--- src/rtl/vga_timing_gen_pkg.sv ---
// Shared mode constants for the VGA raster: 800x600@60 on a 40 MHz pixel clock.
// Pixel-stage logic and future modes import the same values from here.
package vga_timing_gen_pkg;

    localparam int COUNT_W   = 11;
    localparam int COUNT_MAX = 2048;

    localparam int MODE_H_VISIBLE = 800;
    localparam int MODE_H_FRONT   = 40;
    localparam int MODE_H_SYNC    = 128;
    localparam int MODE_H_BACK    = 88;
    localparam int MODE_V_VISIBLE = 600;
    localparam int MODE_V_FRONT   = 1;
    localparam int MODE_V_SYNC    = 4;
    localparam int MODE_V_BACK    = 23;

    typedef logic [COUNT_W-1:0] coord_t;

    function automatic int axis_total(input int visible, input int front,
                                      input int sync, input int back);
        return visible + front + sync + back;
    endfunction

endpackage

--- src/rtl/vga_axis.sv ---
// One raster axis: wrapping counter with registered terminal count and sync window.
// The next-state count is exported so the parent can register events aligned to it.
module vga_axis
    import vga_timing_gen_pkg::*;
#(
    parameter int VISIBLE  = MODE_H_VISIBLE,
    parameter int FRONT    = MODE_H_FRONT,
    parameter int SYNC     = MODE_H_SYNC,
    parameter int BACK     = MODE_H_BACK,
    parameter bit SYNC_POL = 1'b1
) (
    input  logic               i_clk,
    input  logic               i_rst,
    input  logic               i_en,
    output logic [COUNT_W-1:0] o_count,
    output logic [COUNT_W-1:0] o_next,
    output logic               o_tc,
    output logic               o_sync,
    output logic               o_visible_next
);

    localparam int TOTAL = axis_total(VISIBLE, FRONT, SYNC, BACK);
    localparam logic [COUNT_W-1:0] LAST       = COUNT_W'(TOTAL - 1);
    localparam logic [COUNT_W-1:0] SYNC_FIRST = COUNT_W'(VISIBLE + FRONT);
    localparam logic [COUNT_W-1:0] SYNC_LAST  = COUNT_W'(VISIBLE + FRONT + SYNC - 1);
    localparam logic [COUNT_W-1:0] VIS_END    = COUNT_W'(VISIBLE);

    if (TOTAL > COUNT_MAX) begin : g_bad_total
        $error("vga_axis: total of %0d does not fit the 11-bit counter", TOTAL);
    end

    logic [COUNT_W-1:0] r_count;
    logic [COUNT_W-1:0] w_next;
    logic               r_tc;
    logic               r_sync;

    always_comb begin
        w_next = r_count;
        if (i_en) begin
            if (r_count == LAST) begin
                w_next = '0;
            end else begin
                w_next = r_count + COUNT_W'(1);
            end
        end
    end

    // Reset parks the counter on its last position so the first enabled edge lands on 0.
    always_ff @(posedge i_clk or posedge i_rst) begin
        if (i_rst) begin
            r_count <= LAST;
            r_tc    <= 1'b1;
            r_sync  <= ~SYNC_POL;
        end else begin
            r_count <= w_next;
            r_tc    <= (w_next == LAST);
            r_sync  <= ((w_next >= SYNC_FIRST) && (w_next <= SYNC_LAST)) ? SYNC_POL : ~SYNC_POL;
        end
    end

    assign o_count        = r_count;
    assign o_next         = w_next;
    assign o_tc           = r_tc;
    assign o_sync         = r_sync;
    assign o_visible_next = (w_next < VIS_END);

endmodule

--- src/rtl/vga_timing_gen.sv ---
// Free-running VGA raster generator; every output is a flop and all of them
// describe the same raster position in a given cycle.
module vga_timing_gen
    import vga_timing_gen_pkg::*;
#(
    parameter int H_VISIBLE  = MODE_H_VISIBLE,
    parameter int H_FRONT    = MODE_H_FRONT,
    parameter int H_SYNC     = MODE_H_SYNC,
    parameter int H_BACK     = MODE_H_BACK,
    parameter int V_VISIBLE  = MODE_V_VISIBLE,
    parameter int V_FRONT    = MODE_V_FRONT,
    parameter int V_SYNC     = MODE_V_SYNC,
    parameter int V_BACK     = MODE_V_BACK,
    parameter bit H_SYNC_POL = 1'b1,
    parameter bit V_SYNC_POL = 1'b1
) (
    input  logic               CLK_PIXEL,
    input  logic               RESET,
    output logic               VGA_HSYNC,
    output logic               VGA_VSYNC,
    output logic [COUNT_W-1:0] PIXEL_X,
    output logic [COUNT_W-1:0] PIXEL_Y,
    output logic               ON_SCREEN,
    output logic               LINE_START,
    output logic               FRAME_START,
    output logic               VBLANK_START
);

    localparam coord_t VBLANK_LINE = COUNT_W'(V_VISIBLE);

    coord_t w_h_next;
    coord_t w_v_next;
    logic   w_h_tc;
    logic   w_v_tc_unused;
    logic   w_h_vis_next;
    logic   w_v_vis_next;

    logic   r_on_screen;
    logic   r_line_start;
    logic   r_frame_start;
    logic   r_vblank_start;

    vga_axis #(
        .VISIBLE (H_VISIBLE),
        .FRONT   (H_FRONT),
        .SYNC    (H_SYNC),
        .BACK    (H_BACK),
        .SYNC_POL(H_SYNC_POL)
    ) u_h_axis (
        .i_clk         (CLK_PIXEL),
        .i_rst         (RESET),
        .i_en          (1'b1),
        .o_count       (PIXEL_X),
        .o_next        (w_h_next),
        .o_tc          (w_h_tc),
        .o_sync        (VGA_HSYNC),
        .o_visible_next(w_h_vis_next)
    );

    // The line advances on the same edge that the column wraps to 0.
    vga_axis #(
        .VISIBLE (V_VISIBLE),
        .FRONT   (V_FRONT),
        .SYNC    (V_SYNC),
        .BACK    (V_BACK),
        .SYNC_POL(V_SYNC_POL)
    ) u_v_axis (
        .i_clk         (CLK_PIXEL),
        .i_rst         (RESET),
        .i_en          (w_h_tc),
        .o_count       (PIXEL_Y),
        .o_next        (w_v_next),
        .o_tc          (w_v_tc_unused),
        .o_sync        (VGA_VSYNC),
        .o_visible_next(w_v_vis_next)
    );

    always_ff @(posedge CLK_PIXEL or posedge RESET) begin
        if (RESET) begin
            r_on_screen    <= 1'b0;
            r_line_start   <= 1'b0;
            r_frame_start  <= 1'b0;
            r_vblank_start <= 1'b0;
        end else begin
            r_on_screen    <= w_h_vis_next && w_v_vis_next;
            r_line_start   <= (w_h_next == '0);
            r_frame_start  <= (w_h_next == '0) && (w_v_next == '0);
            r_vblank_start <= (w_h_next == '0) && (w_v_next == VBLANK_LINE);
        end
    end

    assign ON_SCREEN    = r_on_screen;
    assign LINE_START   = r_line_start;
    assign FRAME_START  = r_frame_start;
    assign VBLANK_START = r_vblank_start;

endmodule

--- config.mk ---
export PLATFORM = asap7
export DESIGN_NAME = vga_timing_gen
export DESIGN_NICKNAME = d
export VERILOG_FILES = /design/src/rtl/vga_timing_gen_pkg.sv /design/src/rtl/vga_axis.sv /design/src/rtl/vga_timing_gen.sv
export SDC_FILE = /design/constraint.sdc
export NUM_CORES = 1
export LEC_CHECK = 0
export ABC_AREA = 1
export BUFFER_PORTS_ARGS = -buffer_cell BUFx2_ASAP7_75t_R
export CAP_MARGIN = 5
export CORE_UTILIZATION = 35
export CORNER = BC
export CTS_CLUSTER_DIAMETER = 8
export CTS_CLUSTER_SIZE = 16
export DETAILED_ROUTE_END_ITERATION = 6
export GPL_TIMING_DRIVEN = 0
export HOLD_SLACK_MARGIN = 12.0
export SYNTH_ARGS = -nofsm -noshare
export SYNTH_HDL_FRONTEND = slang
export SYNTH_SLANG_ARGS = --single-unit
export TNS_END_PERCENT = 5
--- constraint.sdc ---
# times in ps, capacitances in fF
create_clock -name CLK_PIXEL -period 250 [get_ports CLK_PIXEL]
set_input_delay 50 -clock CLK_PIXEL [delete_from_list [all_inputs] [get_ports CLK_PIXEL]]
set_output_delay 50 -clock CLK_PIXEL [all_outputs]
set_load 1 [all_outputs]
==> results of run 1 <==
## cells in the mapped netlist
library cell  count
INVx1            41
DFFASRHQNx1      29
NAND2x1          22
NOR2x1           19
NOR2x2           13
NAND3x1          12
OAI21x1          11
XOR2x2           10
INVx2             8
AND2x2            6
AOI21x1           6
NAND2x2           6
AND3x1            5
AO21x1            4
NOR3x1            4
AND4x1            2
NAND3x2           2
OR4x1             2
AND2x4            1
AND3x4            1
AOI211x1          1
BUFx4f            1
BUFx6f            1
INVx4             1
OAI22x1           1
TIEHIx1           1
## through the flow
step	std cells	setup slack, ps	hold slack (ps)
after CTS	341	13.0	42.2
after global routing	341	2.09	43.4
after floorplan	238	30.0	41.2
after detailed placement	333	14.7	45.4
after global placement	333	15.6	45.5
final	341	13.0	42.3
## final timing paths
| path | start | cells after the start | slack [ps] | to |
|---|---|---|---|---|
| min reg2reg | u_h_axis.o_count[0] | 0 | 42 | u_h_axis.o_count[0] |
| max reg2reg | u_v_axis.o_count[0] | 10 | 13 | u_v_axis.o_sync |
| max in group asynchronous | RESET | 2 | 109 | u_v_axis.o_count[5] |
| min | u_h_axis.o_count[0] | 0 | 42 | u_h_axis.o_count[0] |
| min in group asynchronous | RESET | 2 | 63 | u_h_axis.o_count[6] |
| max | u_v_axis.o_count[0] | 10 | 13 | u_v_axis.o_sync |
## routing by layer
metal | GRT usage [%] | share of wire (%)
M6 | 0 | 0
M5 | 1.36 | 1.9
M2 | 10.8 | 41
M4 | 2.42 | 8.0
M3 | 9.77 | 49
M7 | 0 | 0
## report_power, final
part	switching (uW)	internal (uW)
logic	7.59	0.320
clock network	61.8	89.4
registers	0	102
total	69.4	191
## cells by family (layout without fill, tap and decap cells)
logic type | count (synthesis) | after routing
flops | 29 | 29
xor+xnor | 10 | 10
simple gates | 95 | 95
other cells | 1 | 29
buf+inv | 52 | 89
compound gates | 23 | 23
## cell type report
type | instances | area share (%)
multi-input cells | 128 | 43.8
flip-flops and latches | 29 | 31.1
inverters | 50 | 6.64
repair buffers | 29 | 5.98
well taps | 66 | 5.45
tie cells | 29 | 3.59
clock buffers | 8 | 2.68
plain buffers | 2 | 0.743
## placed cells by master (no fill, tap or decap), drive strengths merged, types with 7 or more instances in the layout
| master | n |
|---|---|
| AND2 | 7 |
| BUF | 39 |
| DFFASRHQN | 29 |
| INV | 50 |
| NAND2 | 28 |
| NAND3 | 14 |
| NOR2 | 32 |
| OAI21 | 11 |
| TIEHI | 29 |
| XOR2 | 10 |
## flip-flops by register name (all words and copies together), names as in the netlist
register and count:
ON_SCREEN 1, u_v_axis.o_sync 1, VBLANK_START 1, u_h_axis.o_count 11, LINE_START 1, u_h_axis.o_tc 1, u_v_axis.o_count 11, FRAME_START 1
u_h_axis.o_sync 1
==> run metrics, run 1 <==
drt total wl 474 um; Hold Crit Class reg -> reg; Die H 11.1 um; clock root buffer BUFx2; Worst path slowest cell DFFASRHQNx1; CTS tree done; CP peak stage delay 54 ps; worst-path cell chain NOR2x2 -> NAND2x2 -> NOR2x2 -> NAND2x2 -> NAND3x1 -> NOR2x2 -> NAND3x2 -> NOR2x1 -> NOR2x1 -> AOI21x1; M4 routed WL 38 um; cell mode on critical path NOR2x2; all-layer global routing usage 5.00%; core box area 80.8 um^2; Max IR drop VDD 0.00269 V; simple-gate share of the synthesized area 38.5%; multi-input logic area 15.5 um^2; post-CTS setup buffers 0; yosys warns 1; # IOs 30; n_diodes 0; fmax 4220 MHz; CP Capture Type flop; CTS Buf Count 5; Final min period 237 ps; critical path class reg -> reg; Post-Syn Area 29.1 um^2; grt total ovfl 0; clock skew 2.81 ps; CTS Sinks 29; final setup fails 0; Layout Nets 276; Tcrit/Tclk final 94.8%; Seq/Total Area, Yosys 37.7%; Worst Path Required 275 ps; number of max-cap violations 0; Compound-Gate Fraction of Synth Area 9.11%; Vias/cell 5.28; clk buf depth 2; Util after Layout 43.7%; synthesized-area fraction occupied by adder cells 0%; top cells by area, synth DFFASRHQNx1, NAND2x1, NAND3x1, NOR2x2, INVx1; post-synth top area cell DFFASRHQNx1; cell area after layout 35.3 um^2; Worst-path clk slew 20 ps; Slew @ Worst Pin 215 ps; power density over the cells 7380 nW/um^2; share of cells above drive strength 1 31.6%; Layout area overhead 21.3%; Synth Register Bits 29; Initial Utilization 36.0%; Synth Area per Inst 0.139 um^2; startpoint types flop; Iteration-0 DRC Markers 34; drt drc 0; Detailed Place HPWL 391 um; Hold-fix buffers, CTS 0; Slew Limit Fails 0; Placement Cell Area 34.4 um^2; combinational family with the most area after synthesis simple AND/OR/NAND/NOR gates; setup total negative slack 0 ps; final RePlAce weighted congestion 0.523; Power, Total 261 uW; xor/xnor share of the synthesized area 5.51%; leak pwr 0.0185 uW; register area 11.0 um^2; Yosys cell types 26; run status completed; DRT Pass-1 Iters 3; wire per inst 1.39 um; CP top delay family simple AND/OR/NAND/NOR gates; Post-Syn Instances 210; Fillers 443; I/O Buffers 29; Arr. time, crit path 262 ps; Routed Antenna Nets 0; Rows 33; Slew HR 32.8%; Max H-tree Level 2; largest net degree at the start of global routing 30; WP buf/inv 0; first-pass GRT wire length 797 um; Hold Violations, Final 0; Gates resized, CTS repair 0; Die Width 11.1 um; Die ar. 124 um^2; Max FO, Critical Path 7; vias post-DR 1801; worst-skew pair later-pin latency 37 ps; vias in the first global route 1768; Synth top area share 37.7%; WL M3 230 um; wire length on M2 196 um; RSZ-0062 raised after global routing no
Note: power is estimated with default switching activity, not from simulation.
==> run 2: changes to the inputs <==
Settings changed: CORE_UTILIZATION 35 to 58, PLACE_DENSITY set to 0.81.
==> run 2 against run 1 <==
  * Non-clock buffer count unchanged
  * First-iteration DRC count decreased by 8.8%
  * Power decreased by 0.64%
  * Sequential cell count unchanged
==> run metrics, run 2 (synthesis gave the netlist of run 1 again) <==
all-layer global routing usage 7.52% (was 5.00%); final setup fails 0 (unchanged); Cells after DPL 317 (was 333); Final Instance Count excl. Fillers 325 (was 341); Die H 9.09 um (was 11.1 um); Worst-path clk slew 20 ps (about the same); Rows 25 (was 33); Hold Violations, Final 0 (unchanged); cell mode on critical path NOR2x2 (unchanged); CP top delay family simple AND/OR/NAND/NOR gates (unchanged); vias post-DR 1785 (was 1801); Slew @ Worst Pin 203 ps (was 215 ps); CP Capture Type flop (unchanged); post-CTS setup buffers 0 (unchanged); R2R setup slack 13 ps (about the same); # IOs 30 (unchanged); hold slack final 41.7 ps (was 42.3 ps); share of cells above drive strength 1 31.6% (unchanged); Die ar. 82.6 um^2 (was 124 um^2); clock root buffer BUFx2 (unchanged); clock skew 2.82 ps (was 2.81 ps); worst-skew pair later-pin latency 36 ps (was 37 ps); Max FO, Critical Path 7 (unchanged); drt drc 0 (unchanged); Worst R2R End u_v_axis.o_sync (unchanged); Fillers 272 (was 443); most common cell after layout, fill and taps aside INVx1 (unchanged); clk buf depth 2 (unchanged); Hold-fix buffers, CTS 0 (unchanged); number of max-cap violations 0 (unchanged); commonest cells after routing, fill and taps aside INVx1, BUFx2, DFFASRHQNx1, TIEHIx1, NAND2x1 (unchanged); Hold Crit Class reg -> reg (unchanged); CTS tree done (unchanged); Power, Total 259 uW (was 261 uW); startpoint types flop (unchanged); CTS Sinks 29 (unchanged); Arr. time, crit path 261 ps (was 262 ps); Layout Nets 276 (unchanged); DRT Pass-1 Iters 3 (unchanged); Die Width 9.09 um (was 11.1 um); Max IR drop VDD 0.00252 V (was 0.00269 V); wire per inst 1.36 um (was 1.39 um); largest net degree at the start of global routing 30 (unchanged); Worst Hold Launch u_h_axis.o_count[0] (unchanged); Initial Utilization 61.5% (was 36.0%); run status completed (unchanged); Worst path slowest cell DFFASRHQNx1 (unchanged); WHS Path Cells 0 (unchanged); Worst Path Required 275 ps (about the same); final RePlAce weighted congestion 0.546 (was 0.523); Final min period 237 ps (about the same); WP buf/inv 0 (unchanged); setup total negative slack 0 ps (unchanged); CP peak stage delay 54 ps (about the same); reg-to-reg startpoint u_v_axis.o_count[0] (unchanged); RSZ-0062 raised after global routing no (unchanged); worst reg2reg path depth 10 (unchanged); Max H-tree Level 2 (unchanged); Detailed Place HPWL 370 um (was 391 um); Slew Limit Fails 0 (unchanged); vias in the first global route 1803 (was 1768); drt total wl 442 um (was 474 um); Routed Antenna Nets 0 (unchanged); leak pwr 0.0185 uW (unchanged); Slew HR 36.6% (was 32.8%); worst-path cell chain NOR2x2 -> NAND2x2 -> NOR2x2 -> NAND2x2 -> NAND3x1 -> NOR2x2 -> NAND3x2 -> NOR2x1 -> NOR2x1 -> AOI21x1 (unchanged); Vias/cell 5.49 (was 5.28); first-pass GRT wire length 778 um (was 797 um); core box area 47.4 um^2 (was 80.8 um^2); CTS Buf Count 5 (unchanged); n_diodes 0 (unchanged); Hold Path End u_h_axis.o_count[0] (unchanged); grt total ovfl 0 (unchanged); Iteration-0 DRC Markers 31 (was 34); I/O Buffers 29 (unchanged); fmax 4230 MHz (was 4220 MHz); Util after Layout 73.6% (was 43.7%); power density over the cells 7430 nW/um^2 (was 7380 nW/um^2); Gates resized, CTS repair 0 (unchanged); Tcrit/Tclk final 94.6% (was 94.8%); critical path class reg -> reg (unchanged); Layout area overhead 19.7% (was 21.3%)
==> run 2: how the worst max path moves through the flow <==
stage,start,end,slack (ps),cells after the start
2_1_floorplan,u_v_axis.o_count[0],u_v_axis.o_sync,30,10
3_3_place_gp,u_v_axis.o_count[0],u_v_axis.o_sync,16,10
3_5_place_dp,u_v_axis.o_count[0],u_v_axis.o_sync,14,10
4_1_cts,u_v_axis.o_count[0],u_v_axis.o_sync,13,10
5_1_grt,u_h_axis.o_count[1],VBLANK_START,1,11
6_report,u_v_axis.o_count[0],u_v_axis.o_sync,13,10
==> run 2: through the flow <==
step | instance area [um^2] | setup slack [ps]
after global placement | 33.9 | 16.0
after detailed placement | 33.9 | 14.4
after global routing | 34.9 | 0.984
final | 34.9 | 13.4
after floorplan | 30.4 | 30.0
after CTS | 34.9 | 12.8
==> run 2: power by group <==
group          total, uW  internal [uW]  leakage, uW  switching (uW)
combinational       7.91          0.321       0.0148            7.58
clock                150           89.4     0.000750            60.1
sequential           102            102      0.00302               0
total                259            191       0.0185            67.7
==> run 2: final cells by class <==
type                            count  area (um^2)  area share (%)
Timing Repair Buffer               29         2.11            6.06
Inverter                           50         2.35            6.73
Sequential cell                    29         11.0            31.5
Buffer                              2        0.262           0.753
Clock buffer                        8        0.948            2.72
Tap cell                           50         1.46            4.18
Multi-Input combinational cell    128         15.5            44.4
Tie cell                           29         1.27            3.64
==> run 2: worst register-to-register path: cells and delay by family (launching register included) <==
kind	cells	stage delay, ps
and+or+nand+nor	9	161
DFF	1	54
AOI/OAI and AO/OA	1	10
==> run 2: routing by layer <==
metal,vias up,track usage (%),wire [um]
M7,-,0,0
M6,0,0,0
M5,0,2.44,17
M4,23,2.28,34
M3,67,16.5,234
M2,965,15.1,155
M1,730,-,-
==> run 3: changes to the inputs <==
Settings changed: CORE_UTILIZATION 58 to 60, PLACE_DENSITY 0.81 to 0.84.
Clock period 250 ps to 285 ps, I/O delays scaled along.
==> run 3 against run 2 <==
  * Critical path depth stayed put
  * Highest routed layer unchanged
  * Register-to-register slack better by 30 ps
  * Combinational power is 13% lower
  * Final cell count stayed put
  * Clock skew hardly changed
  * Sequential cell count stayed put
==> run metrics, run 3 (synthesis gave the netlist of run 1 again) <==
Worst-path clk slew 21 ps (was 20 ps); leak pwr 0.0183 uW (was 0.0185 uW); M4 routed WL 33 um (was 34 um); Vias/cell 5.62 (was 5.49); Final min period 242 ps (was 237 ps); vias in the first global route 1737 (was 1803); setup total negative slack 0 ps (unchanged); final setup fails 0 (unchanged); Detailed Place HPWL 368 um (was 370 um); fmax 4130 MHz (was 4230 MHz); CP Capture Type flop (unchanged); grt total ovfl 0 (unchanged); clock root buffer BUFx2 (unchanged); n_diodes 0 (unchanged); Die Width 8.97 um (was 9.09 um); Slew @ Worst Pin 206 ps (was 203 ps); Iteration-0 DRC Markers 12 (was 31); largest net degree at the start of global routing 30 (unchanged); post-CTS setup buffers 0 (unchanged); share of cells above drive strength 1 31.6% (unchanged); Final Instance Count excl. Fillers 325 (unchanged); drt total wl 438 um (was 442 um); Slew Limit Fails 0 (unchanged); Hold-fix buffers, CTS 0 (unchanged); Max H-tree Level 2 (unchanged); Max FO, Critical Path 7 (unchanged); I/O Buffers 29 (unchanged); Hold Violations, Final 0 (unchanged); Die H 8.97 um (was 9.09 um); Tcrit/Tclk final 84.9% (was 94.6%); Rows 25 (unchanged); run status completed (unchanged); vias post-DR 1825 (was 1785); Slew HR 35.7% (was 36.6%); # IOs 30 (unchanged); Gates resized, CTS repair 0 (unchanged); Cells after DPL 317 (unchanged); Routed Antenna Nets 0 (unchanged); RSZ-0062 raised after global routing no (unchanged); wire length on M2 142 um (was 155 um); Layout Nets 276 (unchanged); final RePlAce weighted congestion 0.545 (was 0.546); startpoint types flop (unchanged); power density over the cells 5610 nW/um^2 (was 7430 nW/um^2); worst-skew pair later-pin latency 36 ps (about the same); CTS tree done (unchanged); CTS Buf Count 5 (unchanged); commonest cells after routing, fill and taps aside INVx1, BUFx2, DFFASRHQNx1, TIEHIx1, NAND2x1 (unchanged); Initial Utilization 62.4% (was 61.5%); DRT Pass-1 Iters 2 (was 3); Layout area overhead 18.8% (was 19.7%); most common cell after layout, fill and taps aside INVx1 (unchanged); CTS Sinks 29 (unchanged); Hold Crit Class reg -> reg (unchanged); core box area 46.7 um^2 (was 47.4 um^2); Die ar. 80.4 um^2 (was 82.6 um^2); Arr. time, crit path 264 ps (was 261 ps); first-pass GRT wire length 738 um (was 778 um); all-layer global routing usage 7.35% (was 7.52%); critical path class reg -> reg (unchanged); wire per inst 1.35 um (was 1.36 um); Worst Path Required 307 ps (was 275 ps); drt drc 0 (unchanged); clock skew 2.86 ps (was 2.82 ps); Max IR drop VDD 0.00214 V (was 0.00252 V); WL M3 242 um (was 234 um); clk buf depth 2 (unchanged); number of max-cap violations 0 (unchanged)
-- run 3: cell count changes in the layout (fill, tap and decap cells not counted), sizes merged --
| cell | previous run | this run |
|---|---|---|
| INV | 50 | 51 |
| BUF | 39 | 38 |
-- run 3: worst paths after layout --
path	from	end	slack [ps]	cells past startpoint
worst max-delay path	u_v_axis.o_count[0]	u_v_axis.o_sync	43	10
worst min-delay path	u_h_axis.o_count[0]	u_h_axis.o_count[0]	42	0
worst max register to register	u_v_axis.o_count[0]	u_v_axis.o_sync	43	10
worst min register to register	u_h_axis.o_count[0]	u_h_axis.o_count[0]	42	0
max in group asynchronous	RESET	u_h_axis.o_count[2]	143	2
min in group asynchronous	RESET	LINE_START	65	2
-- run 3: per-stage QoR --
step / instance area, um^2 / hold slack [ps] / utilization [%] / worst slack, ps / power [uW]
2_1_floorplan: 30.4 / 41.2 / - / 65.0 / 98.1
3_3_place_gp: 33.9 / 44.0 / 72.7 / 50.3 / 98.8
3_5_place_dp: 33.9 / 44.2 / 72.7 / 49.4 / 98.9
4_1_cts: 34.6 / 41.3 / 74.2 / 45.6 / 195
5_1_grt: 34.6 / 43.2 / 74.2 / 35.9 / 201
6_report: 34.6 / 41.5 / 74.2 / 43.0 / 194
-- run 3: power breakdown --
group	internal (uW)	switching [uW]	total (uW)
registers	89.1	0	89.1
logic	0.281	6.58	6.88
clock network	45.5	52.5	98.0
-- run 3: critical path, stage by stage (launching register included) --
cell and delay [ps]:
DFFASRHQNx1 54, NOR2x2 23, NAND2x2 26, NOR2x2 17
NAND2x2 22, NAND3x1 22, NOR2x2 17, NAND3x2 11
NOR2x1 10, NOR2x1 10, AOI21x1 10
-- run 3: layout make-up --
type | count | area (um^2)
well taps | 50 | 1.46
multi-input cells | 128 | 15.5
clock inverters | 1 | 0.0729
inverters | 50 | 2.35
fillers | 231 | 12.0
clock buffers | 7 | 0.612
flip-flops and latches | 29 | 11.0
plain buffers | 2 | 0.262
repair buffers | 29 | 2.11
tie cells | 29 | 1.27
-- run 3: routing by layer --
metal  part of all wire (%)  global-route usage [%]  vias to the layer above
M1                        -                       -                      730
M2                       32                    14.3                      992
M3                       55                    16.0                       78
M4                      7.5                    2.41                       25
M5                      4.3                    2.97                        0
M6                        0                       0                        0
M7                        0                       0                        -
